`config.mk`:
```
export PLATFORM = asap7
export DESIGN_NAME = spi_master_ctrl
export DESIGN_NICKNAME = d
export VERILOG_FILES = /design/src/rtl/spi_master_ctrl.sv
export SDC_FILE = /design/constraint.sdc
export NUM_CORES = 1
export LEC_CHECK = 0
export ABC_AREA = 1
export BUFFER_PORTS_ARGS = -buffer_cell BUFx2_ASAP7_75t_R
export CORE_MARGIN = 1.2
export CORE_UTILIZATION = 35
export CORNER = BC
export CTS_CLUSTER_SIZE = 20
export DETAILED_ROUTE_END_ITERATION = 8
export SETUP_SLACK_MARGIN = 40.0
export SKIP_LAST_GASP = 1
export SYNTH_ARGS = -nofsm -noshare
export SYNTH_HDL_FRONTEND = slang
export SYNTH_SLANG_ARGS = --single-unit
```
`constraint.sdc`:
```
# times in ps, capacitances in fF
create_clock -name clk -period 160 [get_ports clk]
set_input_delay 16 -clock clk [delete_from_list [all_inputs] [get_ports clk]]
set_output_delay 16 -clock clk [all_outputs]
set_load 0.5 [all_outputs]
```
`src/rtl/spi_master_ctrl.sv`:
```
// SPI master: turns 10-bit command words into SPI frames on SS_n/MOSI and
// returns the MISO byte for read-data commands. Link runs on the system clock.
module spi_master_ctrl #(
    parameter int unsigned TURN_CYCLES = 2,
    parameter int unsigned IDLE_GAP    = 1
) (
    input  logic       clk,
    input  logic       rst_n,
    input  logic       cmd_valid,
    output logic       cmd_ready,
    input  logic [9:0] cmd_data,
    output logic       rsp_valid,
    output logic [7:0] rsp_data,
    output logic       busy,
    output logic       SS_n,
    output logic       MOSI,
    input  logic       MISO
);

    localparam int unsigned CW = 4;
    localparam int unsigned SW = 3;

    localparam logic [SW-1:0] S_IDLE  = 3'd0;
    localparam logic [SW-1:0] S_START = 3'd1;
    localparam logic [SW-1:0] S_SHIFT = 3'd2;
    localparam logic [SW-1:0] S_TURN  = 3'd3;
    localparam logic [SW-1:0] S_RECV  = 3'd4;
    localparam logic [SW-1:0] S_GAP   = 3'd5;

    localparam logic [CW-1:0] SHIFT_LAST = CW'(9);
    localparam logic [CW-1:0] RECV_LAST  = CW'(7);
    localparam logic [CW-1:0] TURN_LAST  = CW'(TURN_CYCLES - 1);
    localparam logic [CW-1:0] GAP_LAST   = CW'(IDLE_GAP - 1);

    logic [SW-1:0] state, state_nxt;
    logic [CW-1:0] cnt, cnt_nxt;
    logic [9:0]    cmd_reg, cmd_reg_nxt;
    logic [7:0]    shreg, shreg_nxt;
    logic [7:0]    rsp_data_nxt;
    logic          cmd_ready_nxt, rsp_valid_nxt, busy_nxt, ss_n_nxt, mosi_nxt;

    // State and all outputs are registered from the next-state logic below
    always_ff @(posedge clk or negedge rst_n) begin
        if (!rst_n) begin
            state     <= S_IDLE;
            cnt       <= '0;
            cmd_reg   <= '0;
            shreg     <= '0;
            rsp_data  <= '0;
            rsp_valid <= 1'b0;
            cmd_ready <= 1'b1;
            busy      <= 1'b0;
            SS_n      <= 1'b1;
            MOSI      <= 1'b0;
        end else begin
            state     <= state_nxt;
            cnt       <= cnt_nxt;
            cmd_reg   <= cmd_reg_nxt;
            shreg     <= shreg_nxt;
            rsp_data  <= rsp_data_nxt;
            rsp_valid <= rsp_valid_nxt;
            cmd_ready <= cmd_ready_nxt;
            busy      <= busy_nxt;
            SS_n      <= ss_n_nxt;
            MOSI      <= mosi_nxt;
        end
    end

    // Next state plus the output values for the cycle that follows
    always_comb begin
        state_nxt     = state;
        cnt_nxt       = cnt;
        cmd_reg_nxt   = cmd_reg;
        shreg_nxt     = shreg;
        rsp_data_nxt  = rsp_data;
        rsp_valid_nxt = 1'b0;
        cmd_ready_nxt = cmd_ready;
        busy_nxt      = busy;
        ss_n_nxt      = SS_n;
        mosi_nxt      = MOSI;

        case (state)
            S_IDLE: begin
                if (cmd_valid && cmd_ready) begin
                    cmd_reg_nxt   = cmd_data;
                    state_nxt     = S_START;
                    cmd_ready_nxt = 1'b0;
                    busy_nxt      = 1'b1;
                    ss_n_nxt      = 1'b0;
                    mosi_nxt      = cmd_data[9];
                end
            end
            S_START: begin
                state_nxt = S_SHIFT;
                cnt_nxt   = '0;
                mosi_nxt  = cmd_reg[9];
            end
            S_SHIFT: begin
                cnt_nxt = '0;
                if (cnt == SHIFT_LAST) begin
                    mosi_nxt = 1'b0;
                    if (cmd_reg[9:8] == 2'b11) begin
                        state_nxt = S_TURN;
                    end else begin
                        state_nxt = S_GAP;
                        ss_n_nxt  = 1'b1;
                    end
                end else begin
                    cnt_nxt  = cnt + CW'(1);
                    mosi_nxt = cmd_reg[CW'(8) - cnt];
                end
            end
            S_TURN: begin
                if (cnt == TURN_LAST) begin
                    state_nxt = S_RECV;
                    cnt_nxt   = '0;
                end else begin
                    cnt_nxt = cnt + CW'(1);
                end
            end
            S_RECV: begin
                shreg_nxt = {shreg[6:0], MISO};
                if (cnt == RECV_LAST) begin
                    rsp_data_nxt  = {shreg[6:0], MISO};
                    rsp_valid_nxt = 1'b1;
                    ss_n_nxt      = 1'b1;
                    state_nxt     = S_GAP;
                    cnt_nxt       = '0;
                end else begin
                    cnt_nxt = cnt + CW'(1);
                end
            end
            S_GAP: begin
                if (cnt == GAP_LAST) begin
                    state_nxt     = S_IDLE;
                    cnt_nxt       = '0;
                    cmd_ready_nxt = 1'b1;
                    busy_nxt      = 1'b0;
                end else begin
                    cnt_nxt = cnt + CW'(1);
                end
            end
            default: begin
                state_nxt     = S_IDLE;
                cnt_nxt       = '0;
                cmd_ready_nxt = 1'b1;
                busy_nxt      = 1'b0;
                ss_n_nxt      = 1'b1;
                mosi_nxt      = 1'b0;
            end
        endcase
    end

endmodule

```
==> results of run 1 <==
[worst max-delay path, stage by stage (launching register included)]
cell and delay, ps:
DFFASRHQNx1 62, AND2x4 24, BUFx3 14, AND4x2 32
BUFx6f 17, OA21x2 16
[kinds of logic after synthesis]
family          after synthesis  synth area share (%)
compound gates               53                  17.4
xor+xnor                      2                  1.03
buf+inv                      45                  8.58
flops                        37                  45.1
other cells                   1                 0.141
simple gates                 86                  27.8
[power by group through the flow]
stage	Combinational, mW	Clock, mW	Sequential, mW
2_1_floorplan	0.912	0	0.595
3_3_place_gp	1.21	0	0.601
3_5_place_dp	1.21	0	0.602
4_1_cts	1.34	0.198	0.589
5_1_grt	1.45	0.208	0.605
6_report	1.38	0.194	0.596
[cell type report]
class / instances / area [um2] / share of cell area (%)
multi-input cells: 141 / 15.2 / 33.1
tie cells: 37 / 1.62 / 3.52
repair buffers: 116 / 10.7 / 23.3
clock inverters: 1 / 0.0875 / 0.190
clock buffers: 6 / 0.539 / 1.17
flip-flops and latches: 37 / 14.0 / 30.5
well taps: 68 / 1.98 / 4.31
inverters: 36 / 1.81 / 3.93
[placed cells by master, fill, tap and decap left out, types with 6 or more instances in the layout]
| cell | n |
|---|---|
| OAI21x1 | 8 |
| NOR2x2 | 10 |
| DFFASRHQNx1 | 37 |
| NAND2x1 | 17 |
| AO21x1 | 29 |
| TIEHIx1 | 37 |
| INVx1 | 29 |
| NAND2x2 | 6 |
| BUFx3 | 58 |
| BUFx6f | 16 |
| BUFx2 | 45 |
| NOR2x1 | 33 |
[worst max path at each step]
stage	to	slack [ps]	startpoint
after floorplan	state[0]	-18	state[0]
after global placement	cmd_ready	-14	state[1]
after detailed placement	cmd_ready	-17	state[1]
after CTS	state[0]	-17	state[1]
after global routing	state[0]	-24	state[1]
final	rsp_data[1]	-19	state[1]
[stage by stage]
stage / worst slack (ps) / hold slack (ps)
after CTS: -17.4 / 0.780
after floorplan: -18.1 / -9.79
after global placement: -14.3 / 29.6
after global routing: -24.0 / 3.81
final: -18.7 / 6.02
after detailed placement: -16.9 / 30.1
[metal layers]
metal  wire, um  vias to the layer above  global-route usage [%]
M6            0                        0                       0
M4           41                       23                    1.59
M2          257                     1286                    13.8
M5           20                        0                    1.94
M3          296                       93                    11.0
M7            0                        -                       0
M1            -                      959                       -
[repair_timing]
| item | in CTS | in global routing |
|---|---|---|
| gates resized for setup | 35 | 13 |
| setup endpoints to repair | 49 | 50 |
| hold buffers | 26 | 1 |
| pin swaps | 10 | 10 |
| gates cloned | 4 | 0 |
| hold endpoints to repair | 34 | 1 |
| setup buffers | 14 | 7 |
==> metrics, run 1 <==
P&R area growth vs syn=47.9%; status=complete, but fails checks; CTS tree=done; violated checks=negative setup slack; DP Area=39.6 um2; clock sink count=37; largest cells by area after synthesis=DFFASRHQNx1 45%, NOR2x1 12%, AO21x1 8.4%; die width=11.8 um; 1st-iter DRT viols=29; Final Max Slew Viols=0; Synth area leader=DFFASRHQNx1; CP max FO=5; fmax=5.60 GHz; Clock Latency Late Sink=40 ps; layout cell share with drive strength beyond 1=44.4%; minimum clock period after layout=179 ps; flop and latch count out of synthesis=37; final WL=616 um; Pwr Total=2.17 mW; dominant synthesized flop cell=DFFASRHQNx1; non-filler cells in the finished layout=442; Ys Warns=1; antenna diode count=0; final hold viol count=0; Switching Share=42.0%; fill cell count=441; vias in the first global route=2265; CTS root buf=BUFx2; CP required=188 ps; Clock power frac=8.9%; Placer Congestion=0.558; Critical R2R Launch=state[1]; largest net degree at the start of global routing=21; placeable core region=85.8 um2; first-pass GRT wire length=1.03 mm; Leak=27.7 nW; RSZ-0062 raised after global routing=yes; post-synthesis sequential area ratio=45.1%; Sw Pwr=0.912 mW; drt pass-1 iters=3; post-synth top area share=45.1%; Yosys cell types=30; placed insts=383; Largest register FFs=10; combinational power share=63.6%; fin util=53.6%; worst reg2reg setup slack=-19 ps; fin nets=388; peak supply drop=0.0111 V; Initial Utilization=36.2%; Async SR Flop Fraction=100%; clock buffer count from CTS=5; grt total ovfl=0; Reg clk slew, reported paths=27 ps; Startpoint Class=flop; cells after synthesis=224; Worst Path Class, Setup=reg2reg; Worst Reg2Reg Path Length in Cells=5; P_int=1.26 mW; Seq pwr share=27.4%; # IOs=27; power density cells=47200 mW/mm2; Design Area, Final=46.0 um2; via count=2361; Avg Synthesized Cell Area=0.139 um2; Total Neg Setup Slack=-437 ps; period utilization=112%; min-delay worst type=in2async; aggregate global-route resource usage=5.78%; max_cap viols=0; synth cell count leaders=41 x NOR2x1, 37 x DFFASRHQNx1, 31 x INVx1, 30 x AO21x1, 19 x NAND2x1; Die Height=11.8 um; setup violators final=37; Port Buffer Count=26; leading cell type by number of instances after synthesis=NOR2x1; Max Clock Skew=3.70 ps; routed len/inst=1.39 um; die area=140 um2; Data arrival, critical path=206 ps; reg2reg end=rsp_data[1]; Max clock buf depth=2; number of remaining DRC errors=0; H-Tree Depth=2; vias per std cell=5.34; Row Count=34; Cell Area, Synth=31.1 um2; DPL Wire Length=432 um; Rel. slew slack=78.4%; crit path setup slack, layout=-18.7 ps; Setup crit end kind=flop; Antenna Nets Post-Route=0; Worst Tran Pin Value=69.0 ps
No activity file was read; power rests on OpenSTA's default activity.
==> run 2: changes to the inputs <==
- CELL_PAD_IN_SITES_DETAIL_PLACEMENT: default -> 1
- CELL_PAD_IN_SITES_GLOBAL_PLACEMENT: default -> 1
- PLACE_DENSITY_LB_ADDON: default -> 0.1
==> run 2 against run 1 <==
Compared with the run above: the flow still finishes with violations (negative setup slack); critical path depth is 4 higher; highest routed layer unchanged; first-iteration DRC count is 52% higher; largest power group unchanged; total power is 3.0% higher; sequential power is 3% higher; register-to-register slack hardly changed; non-clock buffer count is 4 lower; cell count is 0.68% lower; largest cell class unchanged; hold slack worse by 3.2 ps; clock skew is 0.79 ps higher; sequential cell count stayed put.
==> metrics, run 2 (synthesis results as in run 1) <==
Antenna Nets Post-Route=0; Max clock buf depth=2; 1st-iter DRT viols=44; Die Height=11.8 um; period utilization=111%; Largest register FFs=10; Sw Pwr=0.955 mW; Startpoint Class=flop; Setup crit end kind=flop; largest net degree at the start of global routing=15; Seq pwr share=27.5%; H-Tree Depth=2; CP max FO=5; number of remaining DRC errors=0; antenna diode count=0; layout cell share with drive strength beyond 1=45.8%; RSZ-0062 raised after global routing=yes; die width=11.8 um; Reg clk slew, reported paths=29 ps; CP required=190 ps; status=complete, but fails checks; Row Count=34; Leak=27.6 nW; min-delay worst type=in2async; power density cells=48500 mW/mm2; via count=2337; first-pass GRT wire length=1.13 mm; Data arrival, critical path=208 ps; Worst Path Class, Setup=reg2reg; M3 wire length=334 um; M4 routed WL=30 um; Switching Share=42.7%; P&R area growth vs syn=48.4%; fmax=5.64 GHz; Clock power frac=10.1%; combinational power share=62.4%; vias per std cell=5.32; peak supply drop=0.0107 V; drt pass-1 iters=2; crit path setup slack, layout=-17.4 ps; setup violators final=29; violated checks=negative setup slack; M2 wire length=291 um; max_cap viols=0; Max Clock Skew=4.49 ps; Clock Latency Late Sink=41 ps; final hold viol count=0; vias in the first global route=2357; grt total ovfl=0; CTS root buf=BUFx2; fin nets=384; P_int=1.28 mW; clock buffer count from CTS=5; Initial Utilization=36.2%; placeable core region=85.8 um2; Worst Tran Pin Value=56.1 ps; CTS tree=done; aggregate global-route resource usage=6.39%; Final Max Slew Viols=0; # IOs=27; Rel. slew slack=82.5%; commonest non-fill, non-tap cell in the layout=BUFx3; routed len/inst=1.55 um; fill cell count=635; Top Metal Used=M5; clock sink count=37; Placer Congestion=0.511; Pwr Total=2.24 mW; DPL Wire Length=487 um; Port Buffer Count=26; WHS=2.81 ps; final WL=682 um; most frequent cells in the layout=58 x BUFx3, 44 x BUFx2, 37 x DFFASRHQNx1, 37 x TIEHIx1; minimum clock period after layout=177 ps; die area=140 um2
run 2: path summary, 6_finish.rpt:
kind | depth (start not counted) | endpoint | startpoint | slack (ps)
max in group asynchronous | 5 | SS_n | rst_n | 96
min | 4 | cmd_ready | rst_n | 3
max | 9 | state[0] | state[0] | -17
min in group clk | 4 | cmd_reg[7] | cmd_data[7] | 9
max reg2reg | 9 | state[0] | state[0] | -17
min reg2reg | 2 | rsp_data[7] | shreg[6] | 48
run 2: layer usage:
layer	vias up	global-route usage, %
M6	0	0
M1	951	-
M4	24	1.65
M2	1303	14.5
M7	-	0
M3	59	13.0
M5	0	1.91
run 2: power by group through the flow:
| stage | Combinational (mW) | Clock [mW] | Sequential, mW |
|---|---|---|---|
| 3_3_place_gp | 1.23 | 0 | 0.603 |
| 6_report | 1.40 | 0.227 | 0.615 |
| 3_5_place_dp | 1.23 | 0 | 0.605 |
| 2_1_floorplan | 0.912 | 0 | 0.595 |
| 5_1_grt | 1.46 | 0.241 | 0.624 |
| 4_1_cts | 1.34 | 0.231 | 0.593 |
run 2: final cells by class:
cell class | instances | area [um2] | share of cell area, %
Tap cell | 68 | 1.98 | 4.30
Timing Repair Buffer | 112 | 10.2 | 22.1
Multi-Input combinational cell | 141 | 15.7 | 34.1
Sequential cell | 37 | 14.0 | 30.4
Inverter | 36 | 1.79 | 3.89
Clock buffer | 6 | 0.598 | 1.30
Tie cell | 37 | 1.62 | 3.51
Clock inverter | 2 | 0.190 | 0.411
run 2: worst max-delay path: stages (launching register included):
cell and delay, ps:
DFFASRHQNx1 61, AND2x4 25, NAND2x2 11, NOR2x2 10, INVx2 6, AND2x4 17, INVx4 8, NOR2x2 11
NOR2x1 10, NOR2x1 7
run 2: timing repair:
item | in CTS | in global routing
hold buffers | 26 | 0
setup buffers | 12 | 3
resized for setup | 32 | 23
cloned | 3 | 0
hold endpoints to repair | 27 | 0
endpoints found under the setup margin | 50 | 50
pin swaps | 15 | 12
run 2: metrics by stage:
| stage | utilization [%] | setup TNS [ps] | cell area [um2] | instances | setup WS, ps |
|---|---|---|---|---|---|
| after CTS | 52.0 | -247 | 44.6 | 436 | -16.3 |
| after global routing | 53.8 | -425 | 46.1 | 439 | -23.9 |
| final | 53.8 | -287 | 46.1 | 439 | -17.4 |
| after detailed placement | 46.3 | -141 | 39.7 | 387 | -14.6 |
| after global placement | 46.3 | -113 | 39.7 | 387 | -11.6 |
| after floorplan | - | -127 | 33.1 | 260 | -18.1 |
==> run 3: changes to the inputs <==
- CELL_PAD_IN_SITES_GLOBAL_PLACEMENT: 1 -> 2
==> run 3 against run 2 <==
Compared with the run above: the run still ends with negative setup slack unresolved; clock power barely moved; die area unchanged; via count down 0.39%; highest routed layer unchanged; final area fell by 2.8%; cell count shrank 0.23%; sequential power decreased by 4.9%; total power decreased by 3.7%; hold slack better by 1.7 ps.
==> metrics, run 3 (synthesis results as in run 1) <==
antenna diode count=0; period utilization=111%; number of remaining DRC errors=0; fmax=5.62 GHz; Clock Latency Late Sink=41 ps; Initial Utilization=36.2%; clock sink count=37; Rel. slew slack=78.9%; Max Clock Skew=4.86 ps; placed insts=385; CP max-delay cell=DFFASRHQNx1; Cell Chain, Critical Path=BUFx3, AND3x4, OAI21x1, AND2x4, INVx4, NOR2x2, NOR2x1, NOR2x1; Die Height=11.8 um; largest net degree at the start of global routing=20; Row Count=34; clock buffer count from CTS=5; Seq pwr share=27.1%; final hold viol count=0; # IOs=27; cell repeated most along the worst path=NOR2x1; Startpoint Class=flop; via count=2328; Worst Tran Pin Value=67.5 ps; Worst Path Class, Setup=reg2reg; cell family with most CP delay=simple AND/OR/NAND/NOR gates; Data arrival, critical path=209 ps; routed len/inst=1.48 um; most frequent cells in the layout=59 x BUFx3, 44 x BUFx2, 40 x NOR2x1; power density cells=48100 mW/mm2; first-pass GRT wire length=1.09 mm; setup violators final=29; aggregate global-route resource usage=6.13%; die width=11.8 um; peak supply drop=0.00900 V; non-filler cells in the finished layout=438; fill cell count=642; die area=140 um2; minimum clock period after layout=178 ps; Final Max Slew Viols=0; Largest register FFs=10; Critical R2R Launch=state[1]; CTS tree=done; vias per std cell=5.32; crit path setup slack, layout=-17.8 ps; grt total ovfl=0; Antenna Nets Post-Route=0; layout cell share with drive strength beyond 1=41.6%; H-Tree Depth=2; Sw Pwr=0.905 mW; drt pass-1 iters=2; max_cap viols=0; min-delay worst type=in2async; Setup crit end kind=flop; commonest non-fill, non-tap cell in the layout=BUFx3; P_int=1.25 mW; Max clock buf depth=2; RSZ-0062 raised after global routing=yes; max incr delay on CP=59 ps; Reg clk slew, reported paths=29 ps; Port Buffer Count=26; Clock power frac=10.5%; Bufs and invs on worst path=2; P&R area growth vs syn=44.2%; Pwr Total=2.15 mW; 1st-iter DRT viols=45; fin nets=383; Switching Share=42.0%; final WL=647 um; status=complete, but fails checks; Leak=26.2 nW; CP startpoint=state[1]; CP max FO=4; placeable core region=85.8 um2; WHS=4.51 ps; DPL Wire Length=471 um; CP required=191 ps; fin util=52.3%; combinational power share=62.4%; CTS root buf=BUFx2; vias in the first global route=2375; violated checks=negative setup slack; Placer Congestion=0.513
## run 3: changes by cell type in the layout (fill, tap and decap cells not counted), sizes merged
cell / delta
BUF: -1
## run 3: final timing paths
kind                                    end  slack [ps]  cells after the start
worst min-delay path              cmd_ready           5                      4
min in group clk                 cmd_reg[4]           9                      4
worst min register to register  rsp_data[7]          46                      2
worst max register to register     state[0]         -18                      8
worst max-delay path               state[0]         -18                      8
max in group asynchronous          shreg[0]         104                      5
## run 3: worst min-delay path, stage by stage
cell	delay, ps
BUFx2	10
BUFx2	11
BUFx2	11
BUFx2	19
## run 3: power by group through the flow
| stage | Clock [mW] | Combinational [mW] | Sequential (mW) |
|---|---|---|---|
| 6_report | 0.226 | 1.34 | 0.585 |
| 5_1_grt | 0.242 | 1.41 | 0.594 |
| 4_1_cts | 0.232 | 1.32 | 0.586 |
| 3_5_place_dp | 0 | 1.21 | 0.607 |
| 3_3_place_gp | 0 | 1.20 | 0.605 |
| 2_1_floorplan | 0 | 0.912 | 0.595 |
## run 3: per-layer routing
layer / routed length (um) / share of wire, % / global-route usage, % / vias up
M7: 0 / 0 / 0 / -
M2: 278 / 43 / 14.0 / 1281
M4: 29 / 4.5 / 1.68 / 22
M3: 314 / 49 / 12.2 / 75
M5: 25 / 3.9 / 2.12 / 0
M1: - / - / - / 950
M6: 0 / 0 / 0 / 0
## run 3: what timing repair did
action | in CTS | in global routing
hold endpoints to repair | 33 | 0
gates resized for setup | 27 | 7
endpoints found under the setup margin | 50 | 50
hold buffers | 26 | 0
pin swaps | 3 | 9
gates cloned | 3 | 0
setup buffers | 12 | 4
## run 3: metrics by stage
step / TNS, ps / cell area [um2] / worst slack (ps)
after floorplan: -127 / 33.1 / -18.1
after CTS: -249 / 44.1 / -17.3
after global placement: -150 / 39.5 / -15.5
final: -317 / 44.8 / -17.8
after detailed placement: -159 / 39.5 / -16.4
after global routing: -473 / 44.8 / -23.7
## run 3: area by class of cell
type | instances | area, um2 | area share [%]
tie | 37 | 1.62 | 3.61
inverter | 36 | 1.81 | 4.03
sequential | 37 | 14.0 | 31.3
tap | 68 | 1.98 | 4.42
multi-input combinational | 141 | 14.7 | 32.9
timing repair buffer | 111 | 9.87 | 22.0
clock buffer | 6 | 0.598 | 1.33
clock inverter | 2 | 0.190 | 0.423
